===== src/rtl/pulse_pkg.sv =====
// Shared definitions for the output pulse stretcher: state encoding, bit
// positions within the state word, and a counter sizing helper.
package pulse_pkg;

  localparam int unsigned STATE_W  = 2;
  localparam int unsigned B_BIT    = 1;
  localparam int unsigned HOLD_BIT = 0;

  // bit1 drives B, bit0 enables the hold counter
  typedef enum logic [STATE_W-1:0] {
    OFF_IDLE = 2'b00,
    OFF_HOLD = 2'b01,
    ON_IDLE  = 2'b10,
    ON_HOLD  = 2'b11
  } pulse_state_e;

  // Smallest width w (at least 1) with 2**w >= value.
  function automatic int unsigned clog2(input int unsigned value);
    int unsigned w;
    w = 0;
    while ((w < 31) && ((32'd1 << w) < value)) w = w + 1;
    return (w == 0) ? 1 : w;
  endfunction

endpackage


===== src/rtl/pulse_stretcher.sv =====
// Shapes a strobe or level request A into output B with guaranteed minimum
// high and low times; requests during the low hold are deferred and merged.
module pulse_stretcher
  import pulse_pkg::*;
#(
  parameter int unsigned HIGH_MIN    = 4,
  parameter int unsigned LOW_MIN     = 4,
  parameter int unsigned COUNT_WIDTH = 3,
  parameter bit          RETRIGGER   = 1'b1
) (
  input  logic clk,
  input  logic rst,
  input  logic A,
  output logic B,
  output logic busy
);

  localparam logic [COUNT_WIDTH-1:0] HIGH_LAST = COUNT_WIDTH'(HIGH_MIN - 1);
  localparam logic [COUNT_WIDTH-1:0] LOW_LAST  = COUNT_WIDTH'(LOW_MIN - 1);

  pulse_state_e           state_q, state_d;
  logic [COUNT_WIDTH-1:0] count_q, count_d;
  logic                   pending_q, pending_d;
  logic                   a_q;
  logic                   rise;
  logic                   restart;

  assign rise = A & ~a_q;

  // Next state, deferred-request flag and hold counter
  always_comb begin
    state_d   = state_q;
    pending_d = 1'b0;
    restart   = 1'b0;
    case (state_q)
      OFF_IDLE: begin
        if (A) state_d = ON_HOLD;
      end
      ON_HOLD: begin
        // retrigger beats terminal count in the same cycle
        if (RETRIGGER && rise) begin
          restart = 1'b1;
        end else if (count_q == HIGH_LAST) begin
          state_d = A ? ON_IDLE : OFF_HOLD;
        end
      end
      ON_IDLE: begin
        if (!A) state_d = OFF_HOLD;
      end
      OFF_HOLD: begin
        if (count_q == LOW_LAST) begin
          state_d = (pending_q | A) ? ON_HOLD : OFF_IDLE;
        end else begin
          pending_d = pending_q | A;
        end
      end
      default: state_d = OFF_IDLE;
    endcase

    if (restart || (state_d != state_q) || !state_q[HOLD_BIT]) begin
      count_d = '0;
    end else begin
      count_d = count_q + COUNT_WIDTH'(1);
    end
  end

  // State, counter and request history registers
  always_ff @(posedge clk) begin
    if (rst) begin
      state_q   <= OFF_IDLE;
      count_q   <= '0;
      pending_q <= 1'b0;
      a_q       <= 1'b0;
    end else begin
      state_q   <= state_d;
      count_q   <= count_d;
      pending_q <= pending_d;
      a_q       <= A;
    end
  end

  assign B    = state_q[B_BIT];
  assign busy = state_q[HOLD_BIT];

endmodule


===== config.mk =====
export PLATFORM = asap7
export DESIGN_NAME = pulse_stretcher
export DESIGN_NICKNAME = d
export VERILOG_FILES = /design/src/rtl/pulse_pkg.sv /design/src/rtl/pulse_stretcher.sv
export SDC_FILE = /design/constraint.sdc
export NUM_CORES = 1
export LEC_CHECK = 0
export ABC_AREA = 1
export BUFFER_PORTS_ARGS = -buffer_cell BUFx2_ASAP7_75t_R
export CORE_ASPECT_RATIO = 1.25
export CORE_MARGIN = 2.5
export CORE_UTILIZATION = 25
export CORNER = BC
export DETAILED_ROUTE_END_ITERATION = 6
export PLACE_DENSITY = 0.45
export SETUP_SLACK_MARGIN = 2.0
export SLEW_MARGIN = 0
export SYNTH_ARGS = -nofsm -noshare
export SYNTH_HDL_FRONTEND = slang
export SYNTH_SLANG_ARGS = --single-unit

===== constraint.sdc =====
# times in ps, capacitances in fF
create_clock -name clk -period 200 [get_ports clk]
set_clock_uncertainty 15 [all_clocks]
set_input_delay 20 -clock clk [delete_from_list [all_inputs] [get_ports clk]]
set_output_delay 20 -clock clk [all_outputs]
set_load 0.5 [all_outputs]

=== Word level (Yosys, flattened, before mapping) ===
Cells that the tools add are included.

* Register bits: 7
* Bits in latches: 0
* RAM bits: 0
* Bits in read-only memories: 0
* Input bits: 3
* Output and inout port bits: 2
* Memories: 0

* Add/subtract/negate cells: 1
* Multipliers: 0
* Divide/modulo/power cells: 0
* Order comparisons: 0
* Eq/ne operators: 5
* Shift-type cells: 0
* Multiplexer cells: 10
* Bitwise gates (word level): 4
* Reduce and logical (&&, ||, !) cells: 6

{| class="wikitable"
|+ Operators by type and width
! operator !! count
|-
| $mux W2 || 7
|-
| $pmux W2 S4 || 1
|-
| $eq A2 B2 Y1 const B || 2
|-
| $add A3 B1 Y3 const B || 1
|-
| $eq A3 B2 Y1 const B || 1
|-
| $reduce_or A3 Y1 || 1
|-
| $eq A2 B1 Y1 const B || 1
|-
| $logic_not A2 Y1 || 1
|-
| $logic_or A1 B1 Y1 || 2
|-
| $mux W1 || 2
|-
| $ne A2 B2 Y1 || 1
|-
| $not A1 Y1 || 2
|-
| $reduce_or A2 Y1 || 1
|-
| $and A1 B1 Y1 || 1
|-
| $logic_not A1 Y1 || 1
|-
| $or A1 B1 Y1 || 1
|}

=== Longest topological paths before layout ===
Gate-level depths: netlist of run 1.

* Depth after elaboration: 8
* Gate-level depth with buffers: 7
* Gate-level depth less buffers: 7

=== Worst setup path before layout of run 1 ===
OpenSTA, ideal clock, no wires.

* Path type: reg2reg
* Start: reg state_q[0]
* End: reg count_q[0]
* Library setup time: 14.7 ps
* Arrival time: 130.3 ps
* Data required time: 170.3 ps
* Setup slack: 39.9 ps
* Stages on the path, launching flop included: 8
* Path buffers: 0
* Period minus slack after synthesis: 160.1 ps
* Cell sequence: DFFHQNx1 INVx4 NAND2x2 NOR2x2 AOI21x1 AND2x4 NOR2x2 NOR3x1

* Word-level cells in the longest chain between the ends: 7
* Elaborated cells between the ends (all ways): 16
* Those cells by class: eq/ne (4); mux (7); reduce/logical (5)

{| class="wikitable"
|+ Ends and longest elaborated chain
! what !! RTL line !! RTL
|-
| start, declared || pulse_stretcher.sv:21 || <nowiki>pulse_state_e state_q, state_d;</nowiki>
|-
| start signal, assigned || pulse_stretcher.sv:75 || <nowiki>state_q <= state_d;</nowiki>
|-
| $mux W2 || pulse_stretcher.sv:43 || <nowiki>end else if (count_q == HIGH_LAST) begin</nowiki>
|-
| $mux W2 || pulse_stretcher.sv:41 || <nowiki>if (RETRIGGER && rise) begin</nowiki>
|-
| $pmux W2 S4 || pulse_stretcher.sv:35 || <nowiki>case (state_q)</nowiki>
|-
| $ne A2 B2 Y1 || pulse_stretcher.sv:60 || <nowiki>if (restart || (state_d != state_q) || !state_q[HOLD_BIT]) begin</nowiki>
|-
| $logic_or A1 B1 Y1 || pulse_stretcher.sv:60 ||
|-
| $logic_or A1 B1 Y1 * || pulse_stretcher.sv:60 ||
|-
| $reduce_or A2 Y1 (no source line) * || - ||
|-
| end signal, assigned || pulse_stretcher.sv:76 || <nowiki>count_q <= count_d;</nowiki>
|-
| end, declared || pulse_stretcher.sv:22 || <nowiki>logic [COUNT_WIDTH-1:0] count_q, count_d;</nowiki>
|}

Every way passes the cells marked *; elsewhere a longest branch is shown, timed or not.
A chain may end at the register's enable or synchronous reset.

=== Final worst setup path of run 1 ===
* Start: reg state_q[1]
* End: reg count_q[2]

* Word-level cells in the longest chain between the ends: 7
* Elaborated cells between the ends (all ways): 15
* Those cells by class: eq/ne (4); mux (7); reduce/logical (4)

{| class="wikitable"
|+ Ends and longest elaborated chain
! what !! RTL line
|-
| $mux W2 || pulse_stretcher.sv:43
|-
| $mux W2 || pulse_stretcher.sv:41
|-
| $pmux W2 S4 || pulse_stretcher.sv:35
|-
| $ne A2 B2 Y1 || pulse_stretcher.sv:60
|-
| $logic_or A1 B1 Y1 * (2 in series) || pulse_stretcher.sv:60
|-
| $reduce_or A2 Y1 (no source line) * || -
|}

Marked as above.

==> flow_summary.json, run 1 <==
{
  "status": "completed",
  "diodes": 0,
  "critPathCaptureType": "flop",
  "drtPass1Iterations": 1,
  "yosys_warnings": 1,
  "path_buf_inv": 0,
  "power_frac_seq_pct": 41.2,
  "vias_per_cell": 4.041,
  "postCtsResizedCells": 0,
  "critPathArrivalTime_ps": 178,
  "async_reset_ff_share_pct": 0,
  "grt_overflow_total": 0,
  "synth_seq_area_share_pct": 30.97,
  "p_int_mw": 0.1056,
  "die_h_um": 10.74,
  "tns_ps": 0,
  "postLayoutCoreUtil_pct": 33.45,
  "worst_path_max_delay_cell": "DFFHQNx1",
  "holdBufCountCts": 2,
  "synth_seq_cells": 7,
  "hold_depth": 2,
  "cts_buffers": 3,
  "num_rows": 20,
  "power_frac_clock_pct": 30.4,
  "reg2reg_depth": 6,
  "rr_endpoint": "count_q[2]$_SDFF_PP0_",
  "p_leak_nw": 4.340,
  "crit_fanout": 6,
  "worst_pin_slew_ps": 56.69,
  "vias": 396,
  "synth_most_common_cell": "INVx1",
  "synthesis.nets": 53,
  "p_per_area_mw_per_mm2": 19070,
  "first_global_vias": 405,
  "slew_violations": 0,
  "drtAntennaViolNets": 0,
  "worstPathCellList": "NAND2x2 > NOR2x2 > AOI21x1 > AND2x4 > NOR2x2 > NOR3x1",
  "cpPeakStageDelay_ps": 58,
  "syn_area_per_cell_um2": 0.1318,
  "switching_share_pct": 32.40,
  "nets": 62,
  "gp_congestion": 0.4535,
  "max_freq_ghz": 5.698,
  "ys.flop_type": "DFFHQNx1",
  "hpwl_um": 81.40,
  "clock-root-buffer": "BUFx2",
  "area_growth_pct": 24.34,
  "cts_tree": "built",
  "yosysTopAreaCell": "DFFHQNx1",
  "synthesis.area_um2": 6.590,
  "hold-path-endpoint": "a_q$_SDFF_PP0_",
  "synthTopCellsByCount": "8 x INVx1, 7 x DFFHQNx1, 4 x NAND2x1, 4 x NOR3x1",
  "cts_setup_buffers": 0,
  "post-route-min-period_ps": 175.5,
  "setup_slack_ps": 24.51,
  "clkSinkCount": 7,
  "design.core.area_um2": 24.49,
  "initial_utilization_pct": 26.90,
  "peakVddDrop_mv": 3.501,
  "routed_wl_um": 102,
  "place_ws_ps": 23.80,
  "port-buffer-count": 4,
  "drt-initial-drc-count": 0,
  "die_x_um": 9.592,
  "yosysTopAreaCellShare_pct": 30.97,
  "hp-class": "primary input to flop",
  "grt_pass1_wl_um": 170,
  "max_cap_viol_count": 0,
  "synthTopCellsByArea": "DFFHQNx1 31%, NOR3x1 9.7%, NOR2x2 6.6%",
  "fill_cells": 125,
  "die_area_um2": 103.0,
  "drcViolationCount": 0,
  "hold_path.startpoint": "A",
  "synth_cells": 50,
  "max_slew_margin_pct": 82.28,
  "crit_path_frequent_cell": "NOR2x2",
  "startpoint_type": "flop",
  "path_class": "flop to flop",
  "layout-drive-gt1-share_pct": 41.38,
  "ctsLongestPathBuffers": 2,
  "p_sw_mw": 0.05063,
  "hold_violations": 0,
  "reg2reg_from": "state_q[1]$_SDFF_PP0_",
  "clk_pin_slew_ps": 12,
  "io_pins": 5,
  "synthDistinctLibCells": 19,
  "track_usage_pct": 1.426,
  "path_delay_family": "simple AND/OR/NAND/NOR gates",
  "r2r_slack_ps": 25,
  "fin_crit_sh_pct": 87.75,
  "h-tree-depth": 1,
  "critPathRequiredTime_ps": 203,
  "p_comb_share_pct": 28.4,
  "rsz0062_at_grt": "false",
  "grt_start_max_net_pins": 8,
  "finalSetupViolations": 0,
  "post_drt_wl_per_cell_um": 1.041,
  "insertion_delay_ps": 28
}
## logic make-up (layout without fill, tap and decap cells)
group                     count (synthesis)  after routing  share of synthesized area (%)
buffers and inverters                    11             19                          11.06
DFF                                       7              7                          30.97
and+or+nand+nor                          19             19                          34.29
xor gates and xnor gates                  3              3                          7.301
AOI/OAI and AO/OA                        10             10                          16.37
## routing by layer
metal	wire length (µm)	global-route usage, %	vias to the layer above
M4	6	0.9658	6
M3	46	2.371	8
M5	4	0.9670	0
M1	-	-	170
M6	0	0	0
M7	0	0	-
M2	45	2.800	212
## cell usage in the layout (no fill, tap or decap), drive strengths merged
cell type / instances
OA21: 1
OR4: 1
AOI21: 3
AO21: 3
AND2: 4
NOR3: 4
INV: 9
NOR2: 5
XOR2: 1
OAI21: 3
XNOR2: 2
BUF: 10
NAND2: 5
DFFHQN: 7
## state kept, by name, summed over array words and instances, names as in the netlist
| signal | count |
|---|---|
| a_q | 1 |
| pending_q | 1 |
| count_q | 3 |
| state_q | 2 |
## layout make-up
cell class	count	area (µm²)	area share (%)
Timing Repair Buffer	6	0.4374	5.338
Multi-Input combinational cell	32	3.820	46.62
Clock buffer	4	0.2916	3.559
Inverter	9	0.4374	5.338
Tap cell	40	1.166	14.23
Sequential cell	7	2.041	24.91
## worst max-delay path by stage
stage,startpoint,end,slack [ps],cells past startpoint
after detailed placement,state_q[1]$_SDFF_PP0_,count_q[2]$_SDFF_PP0_,24,6
after CTS,state_q[1]$_SDFF_PP0_,count_q[2]$_SDFF_PP0_,24,6
after global placement,state_q[1]$_SDFF_PP0_,count_q[1]$_SDFF_PP0_,23,6
final,state_q[1]$_SDFF_PP0_,count_q[2]$_SDFF_PP0_,25,6
after global routing,state_q[1]$_SDFF_PP0_,count_q[2]$_SDFF_PP0_,20,6
after floorplan,state_q[0]$_SDFF_PP0_,count_q[0]$_SDFF_PP0_,40,7
## power groups by stage
stage	Combinational, mW	Sequential (mW)	Clock [mW]
floorplan	0.0428	0.0637	0
global placement	0.0441	0.0661	0
detailed placement	0.0439	0.0660	0
CTS	0.0449	0.0644	0.0486
global route	0.0465	0.0647	0.0504
finish	0.0444	0.0644	0.0475
## metrics by stage
step / cells / hold WS, ps / cell area, µm² / power [mW]
6_report: 98 / 1.358 / 8.194 / 0.1563
5_1_grt: 98 / 0.9008 / 8.194 / 0.1616
4_1_cts: 98 / 0.4972 / 8.194 / 0.1579
3_5_place_dp: 92 / 15.30 / 7.757 / 0.1099
3_3_place_gp: 92 / 16.18 / 7.757 / 0.1102
2_1_floorplan: 50 / -0.2656 / 6.590 / 0.1065
No activity file was read; power rests on OpenSTA's default activity.
==> run 2: changes to the inputs <==
--- a/config.mk
+++ b/config.mk
@@ -13,5 +13,5 @@
 export CORNER = BC
 export DETAILED_ROUTE_END_ITERATION = 6
-export PLACE_DENSITY = 0.45
+export PLACE_DENSITY = 0.39
 export SETUP_SLACK_MARGIN = 2.0
 export SLEW_MARGIN = 0
==> constraint.sdc (replaced) <==
# times in ps, capacitances in fF
create_clock -name clk -period 190 [get_ports clk]
set_clock_uncertainty 15 [all_clocks]
set_input_delay 9.5 -clock clk [delete_from_list [all_inputs] [get_ports clk]]
set_output_delay 9.5 -clock clk [all_outputs]
set_load 0.5 [all_outputs]
==> run 2 against run 1 <==
Against the previous run: worst hold slack gained 0.57 ps; total power grew 6.7%; final cell count grew 4.1%; cell area grew 3.7%; setup slack lost 4.2 ps; die area is the same; routed wire length grew 5.9%; sequential power grew 4.5%; combinational power grew 13%; first-iteration DRC count grew 2.
==> flow_summary.json, run 2 (synthesized netlist as in run 1, its figures left out) <==
{
  "status": "completed",
  "drtPass1Iterations": 2,
  "fill_cells": 128,
  "seq_area_um2": 2.041,
  "drt-initial-drc-count": 2,
  "max_slew_margin_pct": 85.04,
  "gr-usage-m4_pct": 0.9658,
  "drtAntennaViolNets": 0,
  "num_rows": 20,
  "insertion_delay_ps": 28,
  "layout-drive-gt1-share_pct": 45.16,
  "vias": 391,
  "port-buffer-count": 4,
  "cts_buffers": 3,
  "max_cap_viol_count": 0,
  "r2r_slack_ps": 20,
  "track_usage_pct": 1.474,
  "final_cell_mix": "13 x BUFx2, 8 x INVx1, 7 x DFFHQNx1",
  "clock-root-buffer": "BUFx2",
  "postLayoutCoreUtil_pct": 34.70,
  "h-tree-depth": 1,
  "critPathArrivalTime_ps": 173,
  "max_freq_ghz": 5.893,
  "fin_area_um2": 8.500,
  "post_dp_cell_area_um2": 7.844,
  "setup_slack_ps": 20.31,
  "hpwl_um": 90.90,
  "clkSinkCount": 7,
  "diodes": 0,
  "place_ws_ps": 18.16,
  "largest_reg_flops": 3,
  "vias_per_cell": 3.833,
  "use_m2_pct": 2.176,
  "peakVddDrop_mv": 4.398,
  "tns_ps": 0,
  "slew_violations": 0,
  "critPathRequiredTime_ps": 193,
  "initial_utilization_pct": 26.90,
  "p_leak_nw": 4.581,
  "hold_violations": 0,
  "routed_wl_um": 108,
  "hp-class": "primary input to flop",
  "io_pins": 5,
  "area_growth_pct": 28.99,
  "ctsLongestPathBuffers": 2,
  "design.core.area_um2": 24.49,
  "multi_input_area_um2": 3.820,
  "path_class": "flop to flop",
  "fin_hold_ws_ps": 1.932,
  "critPathCaptureType": "flop",
  "finalSetupViolations": 0,
  "post-route-min-period_ps": 169.7,
  "largest-register": "count_q",
  "cts_tree": "built",
  "worst_pin_slew_ps": 47.89,
  "p_per_area_mw_per_mm2": 19610,
  "nets": 66,
  "die_x_um": 9.592,
  "drcViolationCount": 0,
  "die_h_um": 10.74,
  "clk_pin_slew_ps": 11,
  "rsz0062_at_grt": "false",
  "grt_pass1_wl_um": 172,
  "die_area_um2": 103.0,
  "grt_start_max_net_pins": 8,
  "first_global_vias": 390,
  "final_common_cell": "BUFx2",
  "startpoint_type": "flop",
  "m3_usage_pct": 3.151,
  "crit_fanout": 5,
  "gr-max-usage-layer": "M3",
  "post_drt_wl_per_cell_um": 1.059,
  "fin_crit_sh_pct": 89.31,
  "grt_overflow_total": 0,
  "gp_congestion": 0.4861,
  "reg_top3": "count_q (3), state_q (2)"
}
[run 2: changes by cell type in the layout (fill, tap and decap cells not counted)]
cell	change
BUFx2	+3
BUFx3	+1
[run 2: final cells by class]
cell class / instances / share of cell area, %
clock buffers: 4 / 3.431
inverters: 9 / 5.146
multi-input cells: 32 / 44.94
flip-flops and latches: 7 / 24.01
well taps: 40 / 13.72
repair buffers: 10 / 8.748
[run 2: metal layers]
| metal | vias to the layer above | routed length [µm] |
|---|---|---|
| M7 | - | 0 |
| M6 | 0 | 0 |
| M5 | 0 | 5 |
| M4 | 7 | 5 |
| M3 | 11 | 58 |
| M2 | 195 | 38 |
| M1 | 178 | - |
[run 2: final timing paths]
path	start	end	cells past startpoint
worst max-delay path	state_q[1]$_SDFF_PP0_	count_q[2]$_SDFF_PP0_	6
worst min-delay path	A	a_q$_SDFF_PP0_	3
worst max register to register	state_q[1]$_SDFF_PP0_	count_q[2]$_SDFF_PP0_	6
worst min register to register	pending_q$_SDFF_PP0_	pending_q$_SDFF_PP0_	4
[run 2: where the power goes]
| group | switching, mW | internal (mW) |
|---|---|---|
| clock | 0.0214 | 0.0277 |
| sequential | 0.00603 | 0.0613 |
| combinational | 0.0258 | 0.0244 |
[run 2: stage by stage]
step	cells	total power, mW
floorplan	50	0.1121
global placement	93	0.1175
detailed placement	93	0.1173
CTS	102	0.1680
global route	102	0.1727
finish	102	0.1667
[run 2: worst max-delay path, cell delays in order (launching register included)]
cell      delay, ps
DFFHQNx1         54
NAND2x2          22
NOR2x2           12
AOI21x1          17
AND2x4           17
NOR2x2           11
NOR3x1           10
[run 2: what timing repair did]
item | 4_1_cts | 5_1_grt
endpoints found under the hold margin | 4 | 0
setup buffers | 0 | 0
hold buffers | 5 | 0
gates resized for setup | 0 | 0
==> run 3: changes to the inputs <==
- RECOVER_POWER: unset -> 25
==> run 3 against run 2 <==
Against the previous run: routed wire length unchanged; combinational power shrank 2%; die area stayed put; cell area is 0.69% lower; critical path depth unchanged; largest power group unchanged.
==> flow_summary.json, run 3 (synthesized netlist as in run 1, its figures left out) <==
{
  "status": "completed",
  "final_cell_mix": "13 x BUFx2, 8 x INVx1, 7 x DFFHQNx1",
  "wl_m3_um": 58,
  "grt_pass1_wl_um": 172,
  "setup_slack_ps": 15.12,
  "layout-drive-gt1-share_pct": 43.55,
  "crit_fanout": 5,
  "port-buffer-count": 4,
  "path_depth": 6,
  "wl_m2_um": 39,
  "cts_buffers": 3,
  "wl_m4_um": 4,
  "critPathRequiredTime_ps": 193,
  "drtAntennaViolNets": 0,
  "diodes": 0,
  "startpoint_type": "flop",
  "cts_tree": "built",
  "max_slew_margin_pct": 86.91,
  "num_rows": 20,
  "track_usage_pct": 1.474,
  "clk_pin_slew_ps": 11,
  "crit_path_frequent_cell": "NOR2x2",
  "topRoutingLayerUsed": "M5",
  "finalNonFillerCells": 102,
  "path_delay_family": "simple AND/OR/NAND/NOR gates",
  "drt-initial-drc-count": 2,
  "drtPass1Iterations": 2,
  "routed_wl_um": 108,
  "largest_reg_flops": 3,
  "fin_crit_sh_pct": 92.04,
  "worst_path_max_delay_cell": "DFFHQNx1",
  "finalPower_mw": 0.1656,
  "ctsLongestPathBuffers": 2,
  "fill_cells": 128,
  "slew_violations": 0,
  "reg_top3": "count_q (3), state_q (2)",
  "area_growth_pct": 28.10,
  "rsz0062_at_grt": "false",
  "design.core.area_um2": 24.49,
  "place_ws_ps": 18.16,
  "largest-register": "count_q",
  "cpPeakStageDelay_ps": 51,
  "p_per_area_mw_per_mm2": 19620,
  "grt_overflow_total": 0,
  "post_dp_cell_area_um2": 7.844,
  "initial_utilization_pct": 26.90,
  "io_pins": 5,
  "cts_setup_buffers": 0,
  "path_class": "flop to flop",
  "tns_ps": 0,
  "post_drt_wl_per_cell_um": 1.059,
  "die_h_um": 10.74,
  "max_cap_viol_count": 0,
  "postLayoutCoreUtil_pct": 34.46,
  "nets": 66,
  "r2r_slack_ps": 15,
  "postCtsResizedCells": 0,
  "hold_violations": 0,
  "h-tree-depth": 1,
  "worstPathCellList": "NAND2x1 > NOR2x2 > AOI21x1 > AND2x4 > NOR2x2 > NOR3x1",
  "path_buf_inv": 0,
  "cp-startpoint": "state_q[1]$_SDFF_PP0_",
  "insertion_delay_ps": 28,
  "finalSetupViolations": 0,
  "clock-root-buffer": "BUFx2",
  "first_global_vias": 390,
  "endpoint": "count_q[2]$_SDFF_PP0_",
  "dp_cells": 93,
  "critPathArrivalTime_ps": 178,
  "drcViolationCount": 0,
  "fin_area_um2": 8.442,
  "p_leak_nw": 4.502,
  "hp-class": "primary input to flop",
  "vias_per_cell": 3.863,
  "holdBufCountCts": 5,
  "peakVddDrop_mv": 4.393,
  "final_common_cell": "BUFx2",
  "reg2reg_from": "state_q[1]$_SDFF_PP0_",
  "max_freq_ghz": 5.718,
  "fin_hold_ws_ps": 2.015,
  "post-route-min-period_ps": 174.9,
  "grt_start_max_net_pins": 8,
  "gp_congestion": 0.4861,
  "die_area_um2": 103.0,
  "reg2reg_depth": 6,
  "clkSinkCount": 7,
  "die_x_um": 9.592,
  "rr_endpoint": "count_q[2]$_SDFF_PP0_",
  "critPathCaptureType": "flop",
  "vias": 394,
  "worst_pin_slew_ps": 41.90,
  "hpwl_um": 90.90
}
[run 3: layout make-up]
class	count	area [µm²]	share of cell area, %
Clock buffer	4	0.2916	3.454
Inverter	9	0.4374	5.181
Multi-Input combinational cell	32	3.762	44.56
Sequential cell	7	2.041	24.18
Tap cell	40	1.166	13.82
Timing Repair Buffer	10	0.7436	8.808
[run 3: how the worst min path moves through the flow]
stage / slack [ps] / cells past startpoint / from / to
after global placement: 4 / 2 / rst / state_q[1]$_SDFF_PP0_
after floorplan: -11 / 1 / rst / state_q[1]$_SDFF_PP0_
after global routing: 3 / 3 / A / a_q$_SDFF_PP0_
after CTS: 2 / 3 / A / a_q$_SDFF_PP0_
final: 2 / 3 / A / a_q$_SDFF_PP0_
after detailed placement: 5 / 2 / rst / state_q[1]$_SDFF_PP0_
[run 3: per-layer routing]
layer,vias up,global-route usage (%)
M7,-,0
M6,0,0
M5,0,0.9267
M4,7,0.9658
M3,11,3.151
M2,198,2.176
M1,178,-
[run 3: power by group]
group | internal, mW | switching, mW
logic | 0.0241 | 0.0253
clock network | 0.0277 | 0.0215
registers | 0.0613 | 0.00573
[run 3: tightest hold or removal path: cells and delay by family]
family | cells | cell delay [ps]
buffers and inverters | 2 | 29
AND/OR/NAND/NOR | 1 | 17
